`src/rtl/mm_mig_bridge.sv`:
```
// mm_mig_bridge
//   Bridges the cache subsystem's main-memory port to a Xilinx MIG UI
//   (native app_* interface) driving a 16-bit DDR3 device in BL8 mode.
//   Each transaction moves one 128-bit line (8 beats x 16 bit).
//   At most one transaction is outstanding at any time.
//
// Ports
//   clock, reset          ui_clk domain clock, asynchronous active-low reset
//   init_calib_complete   MIG calibration done; gates new request acceptance
//   req_*                 request channel (valid/ready), tag, byte address,
//                         direction and write data
//   res_*                 single-cycle read response pulse with tag, line
//                         address and data (no backpressure)
//   app_addr/cmd/en/rdy   MIG command channel
//   app_wdf_*             MIG write-data channel (single BL8 beat per write)
//   app_rd_data*          MIG read-data channel
module mm_mig_bridge #(
    parameter int PADDR_WIDTH    = 32,
    parameter int MIG_ADDR_WIDTH = 28,
    parameter int ID_WIDTH       = 4,
    parameter int DATA_WIDTH     = 128
) (
    input  logic                      clock,
    input  logic                      reset,
    input  logic                      init_calib_complete,

    input  logic                      req_valid,
    output logic                      req_ready,
    input  logic [ID_WIDTH-1:0]       req_id,
    input  logic [PADDR_WIDTH-1:0]    req_paddr,
    input  logic                      req_is_write,
    input  logic [DATA_WIDTH-1:0]     req_data,

    output logic                      res_valid,
    output logic [ID_WIDTH-1:0]       res_id,
    output logic [PADDR_WIDTH-1:0]    res_paddr,
    output logic [DATA_WIDTH-1:0]     res_data,

    output logic [MIG_ADDR_WIDTH-1:0] app_addr,
    output logic [2:0]                app_cmd,
    output logic                      app_en,
    input  logic                      app_rdy,
    output logic [DATA_WIDTH-1:0]     app_wdf_data,
    output logic                      app_wdf_wren,
    output logic                      app_wdf_end,
    input  logic                      app_wdf_rdy,
    input  logic [DATA_WIDTH-1:0]     app_rd_data,
    input  logic                      app_rd_data_valid,
    input  logic                      app_rd_data_end
);

    localparam logic [2:0] CMD_WRITE = 3'b000;
    localparam logic [2:0] CMD_READ  = 3'b001;

    typedef enum logic [1:0] {
        IDLE,
        WRITE,
        READ_CMD,
        READ_WAIT
    } state_t;

    state_t                    state;
    logic [ID_WIDTH-1:0]       id_q;
    logic [PADDR_WIDTH-1:0]    paddr_q;
    logic [MIG_ADDR_WIDTH-1:0] mig_addr;
    logic                      accept;
    logic                      cmd_done;
    logic                      wdf_done;
    logic                      paddr_lsb_unused;

    // Byte address -> 16-bit word address (>> 1), BL8 aligned (low 3 bits 0).
    // Word bits [MIG_ADDR_WIDTH-1:3] are byte bits [MIG_ADDR_WIDTH:4].
    assign mig_addr         = {req_paddr[MIG_ADDR_WIDTH:4], 3'b000};
    assign paddr_lsb_unused = ^req_paddr[3:0];

    // Reset is folded in so req_ready reads 0 while reset is held.
    assign req_ready = (state == IDLE) && init_calib_complete && reset;
    assign accept    = req_valid && req_ready;

    // In WRITE the valid itself serves as the "not yet done" flag for each
    // channel: a handshake is complete once its valid has dropped, or it
    // completes on this edge.
    assign cmd_done = !app_en || app_rdy;
    assign wdf_done = !app_wdf_wren || app_wdf_rdy;

    assign app_wdf_end = app_wdf_wren;

    always_ff @(posedge clock or negedge reset) begin
        if (!reset) begin
            state        <= IDLE;
            id_q         <= '0;
            paddr_q      <= '0;
            res_valid    <= 1'b0;
            res_id       <= '0;
            res_paddr    <= '0;
            res_data     <= '0;
            app_addr     <= '0;
            app_cmd      <= '0;
            app_en       <= 1'b0;
            app_wdf_data <= '0;
            app_wdf_wren <= 1'b0;
        end else begin
            res_valid <= 1'b0;
            case (state)
                IDLE: begin
                    if (accept) begin
                        id_q     <= req_id;
                        paddr_q  <= {req_paddr[PADDR_WIDTH-1:4], 4'b0000};
                        app_addr <= mig_addr;
                        app_en   <= 1'b1;
                        if (req_is_write) begin
                            app_cmd      <= CMD_WRITE;
                            app_wdf_data <= req_data;
                            app_wdf_wren <= 1'b1;
                            state        <= WRITE;
                        end else begin
                            app_cmd <= CMD_READ;
                            state   <= READ_CMD;
                        end
                    end
                end
                WRITE: begin
                    if (app_rdy)
                        app_en <= 1'b0;
                    if (app_wdf_rdy)
                        app_wdf_wren <= 1'b0;
                    if (cmd_done && wdf_done)
                        state <= IDLE;
                end
                READ_CMD: begin
                    if (app_rdy) begin
                        app_en <= 1'b0;
                        state  <= READ_WAIT;
                    end
                end
                READ_WAIT: begin
                    // Data without the end marker is a protocol error: ignore it.
                    if (app_rd_data_valid && app_rd_data_end) begin
                        res_valid <= 1'b1;
                        res_id    <= id_q;
                        res_paddr <= paddr_q;
                        res_data  <= app_rd_data;
                        state     <= IDLE;
                    end
                end
                default: state <= IDLE;
            endcase
        end
    end

endmodule

```
`config.mk`:
```
export PLATFORM = ihp-sg13g2
export DESIGN_NAME = mm_mig_bridge
export DESIGN_NICKNAME = d
export VERILOG_FILES = /design/src/rtl/mm_mig_bridge.sv
export SDC_FILE = /design/constraint.sdc
export NUM_CORES = 1
export LEC_CHECK = 0
export ABC_AREA = 1
export BUFFER_PORTS_ARGS = -buffer_cell sg13g2_buf_2
export CAP_MARGIN = 20
export CORE_MARGIN = 24
export CORE_UTILIZATION = 32
export DETAILED_ROUTE_END_ITERATION = 7
export PLACE_DENSITY = 0.66
export SLEW_MARGIN = 10
export SYNTH_ARGS = -nofsm -noshare
export SYNTH_HDL_FRONTEND = slang
export SYNTH_SLANG_ARGS = --single-unit
```
`constraint.sdc`:
```
create_clock -name clock -period 2.5 [get_ports clock]
set_input_delay 0.125 -clock clock [delete_from_list [all_inputs] [get_ports clock]]
set_output_delay 0.125 -clock clock [all_outputs]
set_load 0.005 [all_outputs]
```
==> impl_metrics.tcl, run 1 <==
set metrics [dict create \
    port_buffers 615 \
    ios 629 \
    critPathTopFamily "simple AND/OR/NAND/NOR gates" \
    synth_cell_types 16 \
    ant_nets 0 \
    synth-simple-area-share_pct 6.57 \
    slowest_delay_ns 0.34 \
    taps 0 \
    critPathMaxFanout 8 \
    hold_depth 3 \
    tns_ns 0 \
    grt_setup_unrepaired "false" \
    fin_cells 2158 \
    syn-instance-count 1135 \
    slew_violations 0 \
    finalPower_mw 20.7 \
    synth_area_per_cell_um2 21.0 \
    synth_comb_area_leader "multiplexers" \
    clkTransAtPathRegs_ns 0.03 \
    finClkSkew_ns 0.00934 \
    clock_sink_count 326 \
    path_cells "nor2_2, nand3_1, nor2_2, buf_4, buf_1, buf_1, nand2_1, o21ai_1" \
    grtUsagemetal4_pct 0.412 \
    r2r_end "app_wdf_data[57]" \
    critPathBufInv 3 \
    yosysMostFrequentCell "dfrbpq_1" \
    yosysSeqAreaShare_pct 66.9 \
    worstSetupPathType "flop to flop" \
    numCtsBuffers 50 \
    cap_violations 0 \
    globalRouteTotalUtil_pct 9.27 \
    ir_drop_uv 11200 \
    min_period_ns 1.98 \
    cts_tree "done" \
    routedWlPerCell_um 35.1 \
    synth_top_area_share_pct 66.9 \
    cts_max_level 3 \
    hp-class "primary input to flop" \
    firstDrtPassIters 4 \
    insertedDiodeCount 0 \
    multiInputGateArea_um2 5710 \
    grt_first_pass_wirelength_mm 106 \
    syn2layout_area_growth_pct 53.0 \
    ys_top_cells_by_count "dfrbpq_1, inv_1, nand2_1, o21ai_1, mux2_1" \
    clk_path_buf_depth 3 \
    ys_top_cells_by_area "dfrbpq_1, mux2_1, o21ai_1" \
    num-fill-cells 3819 \
    synth_xor_area_share_pct 0 \
    drive_above_1_share_pct 32.3 \
    cp.required_ns 2.69 \
    crit_slowest_cell "nand3_1" \
    status "finished, final reports clean" \
    grt_max_degree 9 \
    power.density_nw_per_um2 567 \
    leakage_nw 2670 \
    grt.metal3_usage_pct 14.7 \
    grt_pass1_vias 12500 \
    final-seq-area_um2 16000 \
    core_um2 73300 \
    wl_mm 75.8 \
    initialDrtViolationCount 849 \
    yosys_warnings 1 \
    r2r_slack_ns 0.52 \
    min_to "app_wdf_end" \
    hp-start "app_wdf_rdy" \
    setup_violations 0 \
    place_congestion 0.637 \
    reg2reg_from "state[0]" \
    fin_util_pct 49.9 \
    busiest_layer "Metal2" \
    max_freq_mhz 506 \
    postCtsSetupBuffers 0 \
    ys_seq_elements 326 \
    synth_ff_type "dfrbpq_1" \
    arrival_ns 2.17 \
    via_per_inst 5.54 \
    nets 2453 \
    antenna_found_initial 0 \
    synth_mux_area_share_pct 9.72 \
    drv_fanout 0 \
    cts-root-buf "buf_8" \
    critPathLaunchType "flop" \
    start_util_pct 32.6 \
    hold_violations 0 \
    synth_compound_area_share_pct 7.61 \
    metal2_usage_pct 22.8 \
    dp_hpwl_mm 55.6 \
    dieArea_um2 103000 \
    placementRows 71 \
    grt_overflow 0 \
    drc 0 \
    worstMarginPinSlew_ns 0.656 \
    synth_top_cell_by_area "dfrbpq_1" \
    die_w_um 321 \
    synth_area_um2 23900 \
    die_h_um 321 \
    clock_latency_ns 0.34 \
    relSlewSlack_pct 73.9 \
    num_vias 12000 \
    end_kind "flop" \
    placed_cells 1811 \
    r2r_cells 8 \
    finalCritPeriodShare_pct 79.1 \
]
[layout make-up]
class                   count  share of cell area [%]
clock buffers              57                    6.54
inverters                 171                    2.55
tie cells                   9                   0.179
clock inverters             1                  0.0199
multi-input cells         542                    15.6
repair buffers           1052                    31.4
flip-flops and latches    326                    43.7
[cells by family (layout without fill, tap and decap cells)]
kind of cell / count (synthesis) / in the layout
DFF: 326 / 326
AOI/OAI and AO/OA: 200 / 200
buffers and inverters: 266 / 1281
other: 1 / 9
muxes: 128 / 128
and+or+nand+nor: 214 / 214
[registers in the layout, summed over array words and instances, names as in the netlist, 2 cells and up]
signal / cells
id_q: 4
res_paddr: 28
app_wdf_data: 128
app_addr: 24
res_data: 128
state: 2
res_id: 4
paddr_q: 4
[stage by stage]
step | hold slack [ns] | area [um^2] | worst slack, ns
after global routing | 0.0218 | 36500 | 0.363
after CTS | 0.0253 | 36500 | 0.556
after global placement | 0.273 | 29400 | 0.544
final | 0.0657 | 36500 | 0.522
after detailed placement | 0.284 | 29400 | 0.524
after floorplan | 0.222 | 23900 | 1.49
[routing by layer]
layer / routed length, um / vias to the layer above
Metal5: 19 / -
Metal4: 2670 / 7
Metal3: 33500 / 335
Metal2: 39600 / 5739
Metal1: - / 5881
[cell usage in the layout, fill, tap and decap left out]
cell type / instances
buf_1: 125
nor2_2: 2
tielo: 9
inv_1: 171
buf_4: 3
o21ai_1: 131
nand3_1: 5
nor2_1: 67
dfrbpq_1: 326
a21oi_1: 68
buf_8: 12
buf_16: 48
dlygate4sd3_1: 289
buf_2: 632
mux2_1: 128
a21o_1: 1
inv_2: 1
nand2_1: 140
[worst min-delay path, delay by kind of cell]
kind,cells,cell delay [ns]
compound gates,1,0.10
buf+inv,1,0.07
simple gates,1,0.04
[worst max path at each step]
stage	endpoint	depth (start not counted)	start
6_report	app_wdf_data[57]	8	state[0]
4_1_cts	res_data[93]	6	state[0]
3_3_place_gp	app_wdf_data[89]	10	reset
5_1_grt	app_wdf_data[57]	8	state[0]
2_1_floorplan	res_data[0]	7	state[0]
3_5_place_dp	app_wdf_data[48]	10	reset
[what timing repair did]
action,CTS,global route
setup endpoints to repair,0,0
endpoints found under the hold margin,289,0
gates resized for setup,0,0
hold buffers,289,0
[where the power goes]
| part | switching, mW | internal, mW | total, mW |
|---|---|---|---|
| Sequential | 0.911 | 10.4 | 11.3 |
| Clock | 1.56 | 3.04 | 4.60 |
| Combinational | 2.19 | 2.57 | 4.77 |
| Total | 4.67 | 16.0 | 20.7 |
Note: power is estimated with default switching activity, not from simulation.
==> inputs of run 2 (changes only) <==
Clock period 2.5 ns to 1.83 ns, I/O delays scaled along.
==> run 2 against run 1 <==
  * Global-route usage hardly changed
  * Final cell count unchanged
  * Non-clock buffer count stayed put
  * Die area did not move
  * Worst setup slack lost 0.21 ns
  * Hold slack is essentially flat
  * First-iteration DRC count fell by 11%
  * Maximum frequency is 30% higher
  * Sequential power is 37% higher
  * Sequential share of layout area is essentially flat
  * Cell area about the same
  * Clock-buffer cell count did not move
  * Largest power group unchanged
==> impl_metrics.tcl, run 2 (synthesis gave the netlist of run 1 again) <==
set metrics [dict create \
    max_freq_mhz 657 \
    clock_latency_ns 0.33 \
    drv_fanout 0 \
    fin_cells 2158 \
    globalRouteTotalUtil_pct 9.28 \
    min_to "app_en" \
    cap_violations 0 \
    finClkSkew_ns 0.00807 \
    leakage_nw 2670 \
    tns_ns 0 \
    layout_commonest_cell "buf_2" \
    clock_sink_count 326 \
    worstMarginPinSlew_ns 0.258 \
    reg.largest.list "app_wdf_data: 128 flops, res_data: 128 flops, res_paddr: 28 flops" \
    via_per_inst 5.54 \
    dieArea_um2 103000 \
    placed_cells 1810 \
    antenna_found_initial 0 \
    clk_path_buf_depth 3 \
    die_w_um 321 \
    drive_above_1_share_pct 32.1 \
    cts_resized 0 \
    power.density_nw_per_um2 773 \
    hp-class "primary input to flop" \
    most-common-layout-cells "buf_2, dfrbpq_1, dlygate4sd3_1, inv_1, nand2_1" \
    finalPower_mw 28.3 \
    hold_depth 4 \
    num_vias 12000 \
    reg2reg_from "state[0]" \
    ir_drop_uv 17800 \
    drc 0 \
    placementRows 71 \
    cts_tree "done" \
    firstDrtPassIters 5 \
    status "finished, final reports clean" \
    relSlewSlack_pct 89.7 \
    taps 0 \
    worstSetupPathType "flop to flop" \
    die_h_um 321 \
    slew_violations 0 \
    cts-root-buf "buf_8" \
    cp.required_ns 2.02 \
    setup_violations 0 \
    finalCritPeriodShare_pct 83.2 \
    end_kind "flop" \
    clkTransAtPathRegs_ns 0.03 \
    arrival_ns 1.71 \
    critPathLaunchType "flop" \
    wl_mm 75.8 \
    critPathMaxFanout 8 \
    ios 629 \
    nets 2453 \
    port_buffers 615 \
    initialDrtViolationCount 757 \
    hp-start "app_rdy" \
    core_um2 73300 \
    syn2layout_area_growth_pct 53.1 \
    insertedDiodeCount 0 \
    fin_hold_ws_ns 0.0659 \
    dp_hpwl_mm 55.7 \
    grt_pass1_vias 12600 \
    start_util_pct 32.6 \
    numCtsBuffers 50 \
    cts_max_level 3 \
    hold_violations 0 \
    r2r_end "app_wdf_data[53]" \
    grt_max_degree 9 \
    grt_setup_unrepaired "false" \
    grt_overflow 0 \
    grt_first_pass_wirelength_mm 106 \
    fin_util_pct 49.9 \
    place_congestion 0.626 \
    ant_nets 0 \
    r2r_cells 9 \
    routedWlPerCell_um 35.1 \
    min_period_ns 1.52 \
    r2r_slack_ns 0.31 \
]
-- run 2: area by class of cell --
cell class              count  area [um^2]
multi-input cells         542         5710
clock buffers              57         2390
fillers                  3843        36700
inverters                 171          931
clock inverters             1         7.26
tie cells                   9         65.3
repair buffers           1052        11500
flip-flops and latches    326        16000
-- run 2: worst max-delay path, stage by stage (launching register included) --
cell and delay [ns]:
dfrbpq_1 0.24, nor2_2 0.12, nand3_1 0.16, nor2_2 0.10, buf_8 0.11, buf_2 0.13
buf_1 0.14, buf_1 0.20, nand2_1 0.11, o21ai_1 0.06
-- run 2: stage by stage --
stage,cell area [um^2],worst slack (ns)
6_report,36600,0.308
5_1_grt,36600,0.135
4_1_cts,36600,0.385
3_5_place_dp,29400,0.157
3_3_place_gp,29400,0.208
2_1_floorplan,23900,0.818
-- run 2: metal layers --
layer,GRT usage (%),up-vias,wire length (um)
Metal1,-,5881,-
Metal3,14.9,338,33500
Metal4,0.486,8,2880
Metal2,22.6,5738,39200
Metal5,0,-,128
-- run 2: worst max path at each step --
stage | startpoint | slack (ns) | to | depth (start not counted)
after detailed placement | reset | 0.16 | res_paddr[19] | 6
after CTS | state[0] | 0.39 | app_wdf_data[94] | 9
after global routing | state[0] | 0.13 | app_wdf_data[53] | 9
final | state[0] | 0.31 | app_wdf_data[53] | 9
after global placement | reset | 0.21 | res_paddr[17] | 6
after floorplan | state[0] | 0.82 | res_data[0] | 7
-- run 2: repair_timing --
action                    4_1_cts  5_1_grt
hold endpoints to repair      290        0
setup buffers                   0        0
hold buffers                  290        0
-- run 2: report_power, final --
group          internal (mW)  switching, mW  total (mW)
Sequential              14.3           1.24        15.5
Clock                   4.15           2.13        6.29
Combinational           3.51           2.97        6.49
Total                   21.9           6.34        28.3
==> inputs of run 3 (changes only) <==
Settings changed: ABC_AREA 1 to 0.
Clock period 1.83 ns to 1.5 ns, I/O delays scaled along.
==> run 3 against run 2 <==
  * Clock-buffer cell count stayed put
  * Clock power is 22% higher
  * Register-to-register slack worse by 0.13 ns
  * Maximum frequency is 15% higher
  * Final cell count is 18% lower
  * Critical path type unchanged
  * Largest power group unchanged
  * Highest routed layer unchanged
==> impl_metrics.tcl, run 3 <==
set metrics [dict create \
    ys_top_cells_by_count "dfrbpq_1, mux2_1, buf_1, buf_4, buf_16" \
    critPathMaxFanout 8 \
    yosysSeqAreaShare_pct 68.9 \
    cts_max_level 3 \
    num_vias 10100 \
    max_freq_mhz 757 \
    worstMarginPinSlew_ns 0.306 \
    ant_nets 0 \
    globalRouteTotalUtil_pct 9.12 \
    wl_metal3_mm 30.5 \
    synth_area_um2 23200 \
    drc 0 \
    placed_cells 1424 \
    min_period_ns 1.32 \
    insertedDiodeCount 0 \
    hold_violations 0 \
    grt_pass1_vias 11100 \
    nets 2068 \
    arrival_ns 1.53 \
    finClkSkew_ns 0.00842 \
    clock_latency_ns 0.33 \
    reg2reg_from "state[0]" \
    clk_path_buf_depth 3 \
    taps 0 \
    setup.worst_path.start "state[0]" \
    grt_max_degree 9 \
    layout_commonest_cell "buf_2" \
    cts_tree "done" \
    route.metal4.wl_mm 1.40 \
    leakage_nw 2590 \
    critPathLaunchType "flop" \
    numCtsBuffers 50 \
    routedWlPerCell_um 40.9 \
    synth_top_cell_by_area "dfrbpq_1" \
    dieArea_um2 101000 \
    ys_seq_elements 326 \
    core_um2 71100 \
    die_h_um 317 \
    synth_area_per_cell_um2 30.9 \
    place_congestion 0.630 \
    yosysMostFrequentCell "dfrbpq_1" \
    highest_layer "Metal5" \
    hp-class "primary input to flop" \
    hp-start "app_rd_data_valid" \
    syn2layout_area_growth_pct 56.3 \
    grt_setup_unrepaired "false" \
    drive_above_1_share_pct 40.8 \
    placementRows 70 \
    cp.required_ns 1.71 \
    ctsHoldBuffers 291 \
    worstSetupPathType "flop to flop" \
    start_util_pct 32.6 \
    die_w_um 317 \
    setup_violations 0 \
    status "finished, final reports clean" \
    yosys_warnings 1 \
    synth-simple-area-share_pct 0.666 \
    clkTransAtPathRegs_ns 0.03 \
    finalCritPeriodShare_pct 88.0 \
    syn-instance-count 749 \
    synth_top_area_share_pct 68.9 \
    power.density_nw_per_um2 955 \
    ios 629 \
    most-common-layout-cells "buf_2, dfrbpq_1, mux2_1, dlygate4sd3_1, buf_1" \
    fin_util_pct 50.9 \
    cap_violations 0 \
    dp_hpwl_mm 52.6 \
    num-fill-cells 3584 \
    multiInputGateArea_um2 6050 \
    synth_mux_area_share_pct 25.1 \
    synth_cell_types 23 \
    slew_violations 0 \
    synth_ff_type "dfrbpq_1" \
    reg.largest.list "app_wdf_data: 128 flops, res_data: 128 flops, res_paddr: 28 flops" \
    antenna_found_initial 0 \
    cts-root-buf "buf_8" \
    tns_ns 0 \
    synth_comb_area_leader "multiplexers" \
    final-seq-area_um2 16000 \
    firstDrtPassIters 4 \
    ir_drop_uv 16700 \
    fin_cells 1773 \
    drv_fanout 0 \
    ys_top_cells_by_area "dfrbpq_1, mux2_1, buf_16" \
    wl_metal2_mm 40.6 \
    cts_resized 0 \
    relSlewSlack_pct 87.8 \
    grt_overflow 0 \
    synth_xor_area_share_pct 0 \
    synth_compound_area_share_pct 0.313 \
    port_buffers 615 \
    postCtsSetupBuffers 0 \
    initialDrtViolationCount 496 \
    via_per_inst 5.68 \
    clock_sink_count 326 \
    grt_first_pass_wirelength_mm 102 \
    end_kind "flop" \
    wl_mm 72.6 \
]
run 3: kinds of logic after synthesis:
| logic type | Yosys count |
|---|---|
| DFF | 326 |
| and+or+nand+nor | 15 |
| buffers and inverters | 79 |
| other | 1 |
| AOI/OAI and AO/OA | 7 |
| muxes | 321 |
run 3: critical path, cell delays in order (launching register included):
cell      delay, ns
dfrbpq_1       0.21
nand3b_1       0.15
nor4_2         0.24
buf_16         0.16
buf_8          0.09
buf_2          0.14
mux2_1         0.20
run 3: where the power goes:
group / switching (mW) / internal (mW)
clock: 2.59 / 5.06
sequential: 1.58 / 17.5
combinational: 3.08 / 4.77
total: 7.25 / 27.3
run 3: path summary, 6_finish.rpt:
kind	to	slack, ns	depth (start not counted)
max in group asynchronous	res_data[70]	0.54	5
worst max-delay path	app_wdf_data[75]	0.18	6
worst max register to register	app_wdf_data[75]	0.18	6
min in group asynchronous	app_wdf_data[97]	0.11	2
worst min register to register	res_id[2]	0.31	1
worst min-delay path	state[0]	0.04	4
run 3: cell type report:
cell class                 count  share of cell area [%]
clock buffer                  57                    6.60
tie                            9                   0.180
multi-input combinational    343                    16.7
clock inverter                 1                  0.0201
timing repair buffer        1031                    32.3
inverter                       6                  0.0902
sequential                   326                    44.1
run 3: per-stage QoR:
stage / power (mW) / hold slack (ns) / setup slack (ns) / instance area, um^2
after detailed placement: 26.2 / 0.242 / 0.0948 / 29000
after floorplan: 21.5 / 0.144 / 0.384 / 23200
after CTS: 34.4 / 0.0186 / 0.152 / 36200
after global placement: 26.1 / 0.215 / 0.109 / 29000
after global routing: 35.8 / 0.00269 / 0.0366 / 36200
final: 34.6 / 0.0433 / 0.179 / 36200
run 3: metal layers:
layer	global-route usage [%]	vias to the layer above
Metal3	13.9	178
Metal1	-	4912
Metal4	0.0832	6
Metal5	0	-
Metal2	23.5	4979
